===== src/rtl/nonce_search_ctrl.sv =====
// Nonce search job controller: walks an inclusive (possibly wrapping) nonce range,
// issues one SHA-256d request per nonce and stops on the first hash below target.
module nonce_search_ctrl #(
  parameter int unsigned NONCEWIDTH = 32
) (
  input  logic                  clk,
  input  logic                  reset_n,
  input  logic                  go,
  input  logic                  abort,
  input  logic [NONCEWIDTH-1:0] nonce_start,
  input  logic [NONCEWIDTH-1:0] nonce_end,
  input  logic [NONCEWIDTH-1:0] target,
  output logic                  sha_start,
  output logic [NONCEWIDTH-1:0] sha_nonce,
  input  logic                  sha_done,
  input  logic [NONCEWIDTH-1:0] sha_hash_msw,
  output logic                  busy,
  output logic                  complete,
  output logic                  found,
  output logic [NONCEWIDTH-1:0] found_nonce,
  output logic [NONCEWIDTH-1:0] hash_count
);

  typedef enum logic [1:0] {
    S_IDLE,
    S_ISSUE,
    S_WAIT,
    S_CHECK
  } state_e;

  state_e                  state_q, state_d;
  logic [NONCEWIDTH-1:0]   nonce_q, nonce_d;
  logic [NONCEWIDTH-1:0]   end_q, end_d;
  logic [NONCEWIDTH-1:0]   target_q, target_d;
  logic [NONCEWIDTH-1:0]   hash_q, hash_d;
  logic [NONCEWIDTH-1:0]   found_nonce_q, found_nonce_d;
  logic [NONCEWIDTH-1:0]   count_q, count_d;
  logic                    complete_q, complete_d;
  logic                    found_q, found_d;
  logic                    start_q, start_d;
  logic                    busy_q, busy_d;

  logic hit;
  logic last;

  assign hit  = (hash_q < target_q);
  assign last = (nonce_q == end_q);

  always_ff @(posedge clk or negedge reset_n) begin
    if (!reset_n) begin
      state_q       <= S_IDLE;
      nonce_q       <= '0;
      end_q         <= '0;
      target_q      <= '0;
      hash_q        <= '0;
      found_nonce_q <= '0;
      count_q       <= '0;
      complete_q    <= 1'b0;
      found_q       <= 1'b0;
      start_q       <= 1'b0;
      busy_q        <= 1'b0;
    end else begin
      state_q       <= state_d;
      nonce_q       <= nonce_d;
      end_q         <= end_d;
      target_q      <= target_d;
      hash_q        <= hash_d;
      found_nonce_q <= found_nonce_d;
      count_q       <= count_d;
      complete_q    <= complete_d;
      found_q       <= found_d;
      start_q       <= start_d;
      busy_q        <= busy_d;
    end
  end

  always_comb begin
    state_d = state_q;
    unique case (state_q)
      S_IDLE:  if (go) state_d = S_ISSUE;
      S_ISSUE: state_d = abort ? S_IDLE : S_WAIT;
      S_WAIT: begin
        if (abort)         state_d = S_IDLE;
        else if (sha_done) state_d = S_CHECK;
      end
      S_CHECK: begin
        if (abort || hit || last) state_d = S_IDLE;
        else                      state_d = S_ISSUE;
      end
      default: state_d = S_IDLE;
    endcase
  end

  // Abort overrides the CHECK outcome entirely, including the hash count update.
  always_comb begin
    nonce_d       = nonce_q;
    end_d         = end_q;
    target_d      = target_q;
    hash_d        = hash_q;
    found_nonce_d = found_nonce_q;
    count_d       = count_q;
    complete_d    = complete_q;
    found_d       = found_q;

    if (state_q == S_IDLE) begin
      if (go) begin
        nonce_d       = nonce_start;
        end_d         = nonce_end;
        target_d      = target;
        complete_d    = 1'b0;
        found_d       = 1'b0;
        found_nonce_d = '0;
        count_d       = '0;
      end
    end else if (abort) begin
      complete_d = 1'b1;
      found_d    = 1'b0;
    end else if (state_q == S_WAIT) begin
      if (sha_done) hash_d = sha_hash_msw;
    end else if (state_q == S_CHECK) begin
      count_d = (count_q == '1) ? count_q : count_q + NONCEWIDTH'(1);
      if (hit) begin
        found_d       = 1'b1;
        found_nonce_d = nonce_q;
        complete_d    = 1'b1;
      end else if (last) begin
        complete_d = 1'b1;
        found_d    = 1'b0;
      end else begin
        nonce_d = nonce_q + NONCEWIDTH'(1);
      end
    end

    start_d = (state_d == S_ISSUE);
    busy_d  = (state_d != S_IDLE);
  end

  assign sha_start   = start_q;
  assign sha_nonce   = nonce_q;
  assign busy        = busy_q;
  assign complete    = complete_q;
  assign found       = found_q;
  assign found_nonce = found_nonce_q;
  assign hash_count  = count_q;

endmodule


===== config.mk =====
export PLATFORM = ihp-sg13g2
export DESIGN_NAME = nonce_search_ctrl
export DESIGN_NICKNAME = d
export VERILOG_FILES = /design/src/rtl/nonce_search_ctrl.sv
export SDC_FILE = /design/constraint.sdc
export NUM_CORES = 1
export LEC_CHECK = 0
export BUFFER_PORTS_ARGS = -buffer_cell sg13g2_buf_2
export CAP_MARGIN = 20
export CORE_MARGIN = 22
export CORE_UTILIZATION = 30
export CTS_BUF_LIST = sg13g2_buf_4
export DETAILED_ROUTE_END_ITERATION = 6
export PLACE_DENSITY_LB_ADDON = 0.25
export SLEW_MARGIN = 20
export SYNTH_ARGS = -nofsm -noshare
export SYNTH_HDL_FRONTEND = slang
export SYNTH_SLANG_ARGS = --single-unit
export TNS_END_PERCENT = 50

===== constraint.sdc =====
create_clock -name clk -period 2.3 [get_ports clk]
set_clock_uncertainty 0.2 [all_clocks]
set_input_delay 0.115 -clock clk [delete_from_list [all_inputs] [get_ports clk]]
set_output_delay 0.115 -clock clk [all_outputs]
set_load 0.03 [all_outputs]

==> metrics.txt, run 1 <==
area leader, netlist=dfrbpq_1; Area growth syn-to-layout=33.0%; CTS H-Tree Depth=5; Worst Hold Class=in -> reg; Seq/Total Area, Yosys=52.8%; routed via count=8997; VDD IR max=8.48 mV; crit path buf inv count=1; RSZ-0062 raised after global routing=false; cell family with most CP delay=simple AND/OR/NAND/NOR gates; library cells used by synthesis=35; CP max stage cell=buf_1; required time of the critical path=2400 ps; CTS tree=built; DR pass1 iterations=5; failing checks=max-fanout violations; Avg WL per Cell=32.9 um; Reg power frac=55.5%; Yosys top cell area share=52.8%; worst-margin pin slew=525 ps; Crit Path Category=reg -> reg; Rel. slew slack=79.1%; total power=12.1 mW; Pwr Density=494 mW/mm2; Switch Pwr=3.41 mW; final setup violation count=0; DIE HEIGHT=291 um; Well Taps=0; top cells by area, synth=dfrbpq_1 53%, mux2_1 12%, o21ai_1 5.4%; combinational power share=30.9%; first-pass GRT wire length=71900 um; CP dominant cell by count=a221oi_1; P_leak=2450 nW; Placer Congestion=0.537; maximum buffer depth of the clock tree=3; Final #Nets=1640; Pint=8.65 mW; Post-Syn Instances=997; # IOs=233; Routed Antenna Nets=0; Core Box Area=0.0607 mm2; Horiz. Die Dim=291 um; 1st-iter DRT viols=438; most frequently used cell type in the post-synthesis netlist=dfrbpq_1; Clock Power Share=13.6%; startpoint class of the critical path=flip-flop; critical-path cell list=nand2b_1 > a221oi_1 > or4_1 > a221oi_1 > and3_1 > a21oi_1 > nor2_2 > buf_1 > mux2_1; Sink Count=198; GRT Total Usage=7.53%; DR vias/cell=5.95; Yosys reg bits=198; total grt overflow=0; clock transition at the registers of the reported paths=50 ps; clock root buffer=buf_4; num rows=65; pin count of the biggest net entering global routing=17; Fin Setup TNS=0 ps; Slew Limit Fails=0; final worst path period need=2120 ps; Mapped Nets=1130; FMAX=471 MHz; share of cells above drive strength 1=21.6%; Setup crit end kind=flip-flop; wirelength, routed=49800 um; vias in the first global route=9573; most instantiated cells after synthesis=198 x dfrbpq_1, 125 x mux2_1, 109 x o21ai_1; worst endpoint data arrival time=2230 ps; CTS buffer count=49; mean post-synth cell area=18.4 um2; Metal3 wire len=22300 um; pins over their fanout limit=1; Metal4 routed WL=1130 um; number of diodes=0; Synth Flop Type=dfrbpq_1; maximum fanout along the worst path=8; Post-route DRC=0; dpl hpwl=37900 um; initial antenna violation count=0; Sw Share=28.3%; Routed Metal2 length=26300 um; PortBufs=232; outcome=finished, violations left; max-cap violations=0; CP max stage delay=260 ps; Synth Warn #=1; Skew-Pair Late Insertion Delay=420 ps; post-synthesis cell area=0.0184 mm2; crit share post-route=92.3%; initial cell density of the core=30.3%; die area=0.0850 mm2; Hold Vio Cnt, Final=0
[area by class of cell]
type	count	area [um2]
Clock buffer	49	711
Clock inverter	6	32.7
Fill cell	3678	36300
Inverter	51	278
Multi-Input combinational cell	684	7800
Sequential cell	198	9700
Timing Repair Buffer	523	5920
[worst reg2reg max path, stage by stage (launching register included)]
cell	delay [ps]
dfrbpq_1	200
nand2b_1	100
a221oi_1	80
or4_1	210
a221oi_1	230
and3_1	230
a21oi_1	130
nor2_2	140
buf_1	260
mux2_1	220
[state kept, by name (all words and copies together) (netlist names)]
register,count
end_q,32
target_q,32
found_nonce,32
busy,1
state_q,2
sha_start,1
sha_nonce,32
hash_q,32
hash_count,32
found,1
complete,1
[layer usage]
layer | global-route usage [%] | share of wire (%)
Metal4 | 0.0507 | 2.3
Metal3 | 12.4 | 45
Metal5 | 0 | 0.014
Metal2 | 18.3 | 53
[final timing paths]
| kind | end | slack (ps) | depth (start not counted) | from |
|---|---|---|---|---|
| min | target_q[13]$_DFFE_PN0P_ | 50 | 4 | target[13] |
| max | found_nonce[10]$_DFFE_PN0P_ | 180 | 9 | target_q[16]$_DFFE_PN0P_ |
| max in group asynchronous | end_q[21]$_DFFE_PN0P_ | 1060 | 5 | reset_n |
| min reg2reg | hash_count[25]$_DFFE_PN0P_ | 120 | 1 | hash_count[25]$_DFFE_PN0P_ |
| min in group asynchronous | found$_DFFE_PN0P_ | 310 | 3 | reset_n |
| max reg2reg | found_nonce[10]$_DFFE_PN0P_ | 180 | 9 | target_q[16]$_DFFE_PN0P_ |
[layout by cell type (no fill, tap or decap), types with 2 or more instances in the layout]
cell           Yosys  final
buf_8              3      6
and3_1             9      9
or3_1              4      4
buf_4              4     54
a21oi_2            2      2
inv_1             51     57
a21oi_1           48     48
nand2_1           62     62
nor4_2             7      9
o21ai_1          109    109
and2_1            53     53
dfrbpq_1         198    198
mux2_1           125    125
nor2_1            44     44
nor3_2             2      2
dlygate4sd3_1      0    169
a22oi_1           20     20
buf_2             19    250
nor2b_1           20     20
a21o_1             5      5
or4_1              6      6
nand3_1           19     19
nor3_1            11     11
a221oi_1          19     19
nor4_1            13     11
and4_1             5      5
xor2_1            33     33
buf_1             37     93
nand2b_1          41     41
or2_1              9      9
xnor2_1            4      4
nand4_1           11     11
[power by group through the flow]
stage | registers (mW) | logic, mW | clock network [mW]
after floorplan | 6.84 | 2.16 | 0
after global placement | 6.75 | 3.50 | 0
after detailed placement | 6.77 | 3.50 | 0
after CTS | 6.71 | 3.70 | 1.69
after global routing | 6.81 | 4.09 | 1.84
final | 6.69 | 3.73 | 1.64
[logic make-up (layout without fill, tap and decap cells)]
family	after synthesis	count (layout)	synth area share [%]
AO/OA/AOI/OAI	203	203	10.9
XOR/XNOR	37	37	2.92
buffers and inverters	115	629	4.86
flip-flops	198	198	52.8
multiplexers	125	125	12.3
AND/OR/NAND/NOR	319	319	16.1
[stage by stage]
step,std cells,utilization (%),cell area (um2),worst slack [ps],hold slack [ps]
after floorplan,997,-,18400,190,-25.6
after global placement,1286,34.4,20900,119,78.8
after detailed placement,1286,34.4,20900,41.5,79.9
after CTS,1482,39.4,24000,31.0,2.44
after global routing,1511,40.2,24400,1.84,-3.18
final,1511,40.2,24400,177,52.6
[timing repair]
item,4_1_cts,5_1_grt
resized for setup,0,3
setup buffers,0,1
setup endpoints to repair,0,71
hold endpoints to repair,150,28
hold buffers,141,28
No activity file was read; power rests on OpenSTA's default activity.
==> run 2: changes to the inputs <==
--- a/config.mk
+++ b/config.mk
@@ -12,6 +12,8 @@
 export CTS_BUF_LIST = sg13g2_buf_4
 export DETAILED_ROUTE_END_ITERATION = 6
 export PLACE_DENSITY_LB_ADDON = 0.25
+export SETUP_SLACK_MARGIN = 0.5
+export SKIP_CTS_REPAIR_TIMING = 1
 export SLEW_MARGIN = 20
 export SYNTH_ARGS = -nofsm -noshare
 export SYNTH_HDL_FRONTEND = slang
==> run 2 against run 1 <==
  * The flow still finishes with violations (max-fanout violations)
  * Utilization rose by 2.0 points
  * Clock-buffer cell count did not move
  * Final cell count rose by 6.0%
  * Critical path type unchanged
  * Critical endpoint is now sha_nonce[26]$_DFFE_PN0P_
  * Largest cell class unchanged
==> metrics.txt, run 2 (synthesis gave the netlist of run 1 again) <==
outcome=finished, violations left; failing checks=max-fanout violations; initial cell density of the core=30.3% (unchanged); number of diodes=0 (unchanged); maximum fanout along the worst path=8 (unchanged); PortBufs=232 (unchanged); final worst path period need=2070 ps (-57.9 ps); maximum buffer depth of the clock tree=3 (unchanged); pins over their fanout limit=1 (unchanged); routed via count=9515 (+5.8%); Metal3 wire len=23000 um (+3.2%); Slew Limit Fails=0 (unchanged); worst hold path endpoint=hash_q[6]$_DFFE_PN0P_; Worst Hold Class=in -> reg; die area=0.0850 mm2 (unchanged); Worst R2R Start=target_q[20]$_DFFE_PN0P_; r2r worst-path depth=12 (+3); Reg-to-Reg End=sha_nonce[26]$_DFFE_PN0P_; Skew-Pair Late Insertion Delay=420 ps (about the same); CTS H-Tree Depth=5 (unchanged); Well Taps=0 (unchanged); Sequential Area=0.00977 mm2 (+0.73%); first-pass GRT wire length=69100 um (-3.9%); Min Hold Slack=57.3 ps (+4.69 ps); Setup crit end kind=flip-flop; vias in the first global route=9000 (-6.0%); worst-margin pin slew=539 ps (+14.9 ps); Sink Count=198 (unchanged); GRT Total Usage=7.28% (-0.25 points); DR top layer=Metal4; Hold Vio Cnt, Final=0 (unchanged); Rel. slew slack=78.5% (-0.59 points); pin count of the biggest net entering global routing=17 (unchanged); Crit Path Category=reg -> reg; DR vias/cell=5.94 (-0.19%); multi-input logic area=0.00792 mm2 (+1.5%); wirelength, routed=51700 um (+3.9%); initial antenna violation count=0 (unchanged); FMAX=484 MHz (+2.8%); Placer Congestion=0.536 (-0.30%); RSZ-0062 raised after global routing=true; Horiz. Die Dim=291 um (unchanged); Placement Setup Slack=20.1 ps (-21.4 ps); startpoint class of the critical path=flip-flop; crit share post-route=89.8% (-2.5 points); final setup violation count=0 (unchanged); Worst Hold Depth=3 (-1); clock transition at the registers of the reported paths=50 ps (about the same); CTS tree=built; Fin Setup TNS=0 ps (unchanged); Routed Metal2 length=27200 um (+3.5%); 1st-iter DRT viols=385 (-12%); most frequent cells in the layout=261 x buf_2, 180 x dlygate4sd3_1, 159 x dfrbpq_1; required time of the critical path=2380 ps (-20 ps); clock root buffer=buf_4; P_leak=2380 nW (-2.8%); min-delay src=sha_hash_msw[6]; CTS buffer count=49 (unchanged); Final #Nets=1728 (+5.4%); Routed Antenna Nets=0 (unchanged); max-cap violations=0 (unchanged); reg2reg setup slack=230 ps (+60 ps); DIE HEIGHT=291 um (unchanged); VDD IR max=18.0 mV (+110%); total grt overflow=0 (unchanged); FILL cells=3663 (-0.41%); num rows=65 (unchanged); share of cells above drive strength 1=25.7% (+4.1 points); DR pass1 iterations=4 (-1); dpl hpwl=38200 um (+0.71%); Metal4 routed WL=1430 um (+27%); # IOs=233 (unchanged); Core Box Area=0.0607 mm2 (unchanged); Avg WL per Cell=32.3 um (-2.0%); final setup margin=235 ps (+57.9 ps); Post-route DRC=0 (unchanged); worst endpoint data arrival time=2150 ps (-80 ps); Area growth syn-to-layout=39.5%; commonest non-fill, non-tap cell in the layout=buf_2; Pwr Density=486 mW/mm2 (-1.5%)
[run 2: stage by stage]
stage	utilization, %	total power, mW	std cells	cell area [um2]
after floorplan	-	9.01	997	18500
after global placement	34.5	10.3	1290	21000
after detailed placement	34.5	10.3	1290	21000
after CTS	35.7	12.0	1347	21700
after global routing	42.2	13.1	1601	25600
final	42.2	12.5	1601	25600
[run 2: area by class of cell]
| cell class | instances | share of cell area [%] |
|---|---|---|
| Clock buffer | 49 | 2.77 |
| Clock inverter | 8 | 0.170 |
| Inverter | 51 | 1.08 |
| Multi-Input combinational cell | 684 | 30.9 |
| Sequential cell | 198 | 38.1 |
| Timing Repair Buffer | 611 | 27.0 |
[run 2: worst max path at each step]
stage                                   startpoint                        end  cells past startpoint
after floorplan           sha_nonce[0]$_DFFE_PN0P_  sha_nonce[31]$_DFFE_PN0P_                     12
after global placement    target_q[22]$_DFFE_PN0P_  sha_nonce[11]$_DFFE_PN0P_                      9
after detailed placement  target_q[23]$_DFFE_PN0P_  sha_nonce[10]$_DFFE_PN0P_                      9
after CTS                 target_q[23]$_DFFE_PN0P_  sha_nonce[10]$_DFFE_PN0P_                      9
after global routing      target_q[22]$_DFFE_PN0P_  sha_nonce[26]$_DFFE_PN0P_                     12
final                     target_q[20]$_DFFE_PN0P_  sha_nonce[26]$_DFFE_PN0P_                     12
[run 2: layer usage]
metal	GRT usage, %	vias to the layer above
Metal1	-	4846
Metal2	17.3	4482
Metal3	12.3	187
Metal4	0.0912	0
Metal5	0	-
[run 2: report_power, final]
| group | internal, mW | switching [mW] |
|---|---|---|
| Sequential | 6.11 | 0.605 |
| Clock | 0.794 | 0.881 |
| Combinational | 1.98 | 2.09 |
[run 2: worst max-delay path: stages (launching register included)]
cell and delay, ps:
dfrbpq_1 210, nand2b_1 110, nand4_1 160, nor4_2 220
nand4_1 150, buf_2 110, buf_1 70, a221oi_1 150
buf_2 150, buf_8 110, buf_2 120, o21ai_1 70
a22oi_1 100
==> run 3: changes to the inputs <==
--- a/config.mk
+++ b/config.mk
@@ -5,6 +5,7 @@
 export SDC_FILE = /design/constraint.sdc
 export NUM_CORES = 1
 export LEC_CHECK = 0
+export ABC_AREA = 1
 export BUFFER_PORTS_ARGS = -buffer_cell sg13g2_buf_2
 export CAP_MARGIN = 20
 export CORE_MARGIN = 22
==> run 3 against run 2 <==
  * The flow finishes with violations (max-fanout violations, negative setup slack)
  * Register-to-register slack worse by 700 ps
  * Wire length is 2.9% lower
  * Hold slack better by 3.1 ps
  * Critical path type unchanged
  * Clock-buffer cell count stayed put
  * Highest routed layer is now Metal5
  * Utilization is 2.2 points higher
  * Sequential power is 3% higher
  * Critical path depth is 9 higher
  * Global-route usage is 0.088 points higher
  * Final area is 2.0% higher
  * Largest power group unchanged
  * Critical endpoint is now hash_count[8]$_DFFE_PN0P_
  * Sequential share of layout area is 0.96 points lower
==> metrics.txt, run 3 <==
Rel. slew slack=87.3% (+8.8 points); routed via count=9597 (+0.86%); CP Launch Point=hash_count[0]$_DFFE_PN0P_; Post-route DRC=0 (unchanged); CTS H-Tree Depth=5 (unchanged); Sw Share=29.5% (+0.83 points); Pint=9.29 mW (+4.5%); DR vias/cell=5.53 (-7.0%); Setup crit end kind=flip-flop; min-delay src=sha_hash_msw[18]; Hold Vio Cnt, Final=0 (unchanged); Crit Path Category=reg -> reg; combinational power share=34.9% (+2.2 points); most frequently used cell type in the post-synthesis netlist=dfrbpq_1; VDD IR max=14.1 mV (-22%); Area growth syn-to-layout=46.5%; Sink Count=198 (unchanged); worst endpoint data arrival time=2870 ps (+720 ps); # IOs=233 (unchanged); final worst path period need=2770 ps (+704 ps); post-synthesis cell area=0.0178 mm2 (-2.9%); initial cell density of the core=30.3% (+0.055 points); die area=0.0829 mm2 (-2.5%); Reg power frac=52.5% (-1.4 points); Post-Syn Instances=1092 (+9.5%); pin count of the biggest net entering global routing=17 (unchanged); maximum fanout along the worst path=6 (-2); pins over their fanout limit=1 (unchanged); crit share post-route=120% (+31 points); Seq/Total Area, Yosys=54.4% (+1.6 points); FILL cells=3519 (-3.9%); RSZ-0062 raised after global routing=true; Placer Congestion=0.554 (+3.4%); 1st-iter DRT viols=393 (+2.1%); clock root buffer=buf_4; Skew-Pair Late Insertion Delay=410 ps (about the same); Final Cell Area=0.0261 mm2 (+2.0%); Switch Pwr=3.89 mW (+8.8%); FMAX=361 MHz (-25%); Well Taps=0 (unchanged); Routed Antenna Nets=0 (unchanged); vias in the first global route=9130 (+1.4%); clock transition at the registers of the reported paths=50 ps (about the same); required time of the critical path=2400 ps (+20 ps); CTS tree=built; total grt overflow=0 (unchanged); first-pass GRT wire length=67800 um (-1.9%); Yosys top cell area share=54.4% (+1.6 points); GRT Total Usage=7.37% (+0.088 points); Worst Hold Class=in -> reg; Pwr Density=504 mW/mm2 (+3.7%); commonest non-fill, non-tap cell in the layout=buf_2; max-cap violations=0 (unchanged); top cells by area, synth=dfrbpq_1 54%, nand2_1 7.5%, mux2_1 6.9%; Area after DPL=0.0213 mm2 (+1.6%); Worst R2R Start=hash_count[0]$_DFFE_PN0P_; share of cells above drive strength 1=24.5% (-1.2 points); P_leak=2240 nW (-5.7%); num rows=64 (-1.5%); Clock Power Share=12.6% (-0.8 points); initial antenna violation count=0 (unchanged); CTS buffer count=49 (unchanged); DIE HEIGHT=288 um (-1.2%); Final #Nets=1863 (+7.8%); area leader, netlist=dfrbpq_1; post-route non-filler standard cell count=1737 (+8.5%); Horiz. Die Dim=288 um (-1.2%); Synth Warn #=1 (unchanged); mean post-synth cell area=16.3 um2 (-11%); Placed Cells incl. Taps=1460 (+13%); maximum buffer depth of the clock tree=3 (unchanged); startpoint class of the critical path=flip-flop; worst-margin pin slew=319 ps (-221 ps); Mapped Nets=1225 (+8.4%); dpl hpwl=37500 um (-1.9%); library cells used by synthesis=26 (-26%); most frequent cells in the layout=254 x buf_2, 194 x dlygate4sd3_1, 191 x dfrbpq_1; most instantiated cells after synthesis=198 x dfrbpq_1, 185 x nand2_1, 109 x inv_1; Slew Limit Fails=0 (unchanged); failing checks=max-fanout violations, negative setup slack; Avg WL per Cell=28.9 um (-11%); final setup violation count=41 (+41); Yosys reg bits=198 (unchanged); outcome=finished, violations left; Util after Layout=44.4% (+2.2 points); number of diodes=0 (unchanged); wirelength, routed=50200 um (-2.9%); Synth Flop Type=dfrbpq_1; final setup margin=-469 ps (-704 ps); DR pass1 iterations=5 (+1); PortBufs=232 (unchanged); Core Box Area=0.0589 mm2 (-3.1%)
[run 3: cell count changes in the layout (fill, tap and decap cells not counted), sizes merged, moves of 33 or more]
| cell | change |
|---|---|
| nand3 | +33 |
| nor2 | +65 |
| nand2 | +126 |
| inv | +59 |
| and2 | -50 |
| nor3 | +35 |
| mux2 | -57 |
[run 3: power by group through the flow]
stage                     Sequential (mW)  Combinational, mW  Clock (mW)
after global routing                 7.03               5.03        1.84
after floorplan                      7.20               2.13           0
after CTS                            6.93               3.99        1.69
after detailed placement             6.99               3.96           0
final                                6.92               4.60        1.66
after global placement               6.97               3.95           0
[run 3: final cells by class]
type | instances | area, um2 | share of cell area (%)
repair buffers | 639 | 7660 | 29.3
clock inverters | 9 | 49.0 | 0.187
flip-flops and latches | 198 | 9710 | 37.2
multi-input cells | 733 | 7400 | 28.3
inverters | 109 | 611 | 2.34
clock buffers | 49 | 711 | 2.72
[run 3: final timing paths]
check / slack (ps) / endpoint / cells past startpoint
hold reg to reg: 90 / found_nonce[13]$_DFFE_PN0P_ / 2
max in group asynchronous: 1120 / sha_nonce[10]$_DFFE_PN0P_ / 5
min in group asynchronous: 200 / hash_count[24]$_DFFE_PN0P_ / 2
setup / recovery: -470 / hash_count[8]$_DFFE_PN0P_ / 21
hold / removal: 60 / hash_q[18]$_DFFE_PN0P_ / 3
setup reg to reg: -470 / hash_count[8]$_DFFE_PN0P_ / 21
[run 3: metal layers]
layer   global-route usage [%]  wire length (um)  vias to the layer above
Metal3                    12.3             22200                      151
Metal4                       0               991                        2
Metal1                       -                 -                     5060
Metal2                    17.7             27000                     4384
Metal5                       0                13                        -
[run 3: kinds of logic (layout without fill, tap and decap cells)]
logic type             count (synthesis)  in the layout  synth area share [%]
XOR/XNOR                              40             40                  3.25
multiplexers                          68             68                  6.91
buffers and inverters                161            806                  5.50
flip-flops                           198            198                  54.4
AND/OR/NAND/NOR                      461            461                  21.3
AO/OA/AOI/OAI                        164            164                  8.62
[run 3: worst max-delay path, cell delays in order, from the launching register on]
cell      delay [ps]
dfrbpq_2         200
nand2_2           60
nor3_2            90
nand4_1          170
nor3_2           110
nand4_1          120
buf_2            120
nor3_2            80
nand4_1          150
nor3_2           140
nand4_1          110
buf_2            110
nor3_2            80
nand4_1          170
nor3_2           120
nand4_1          170
nand2_2          100
nand2_2           80
buf_4            100
buf_4             90
nand2_1           40
nand2_1           50
[run 3: through the flow]
step	hold slack [ps]	total power, mW	setup TNS [ps]	setup WS (ps)
final	60.4	13.2	-16700	-469
after global routing	-13.7	13.9	-34420	-761
after CTS	-380	12.6	-17820	-436
after detailed placement	81.2	11.0	-15540	-415
after global placement	79.2	10.9	-13720	-379
after floorplan	12.0	9.33	-21350	-558
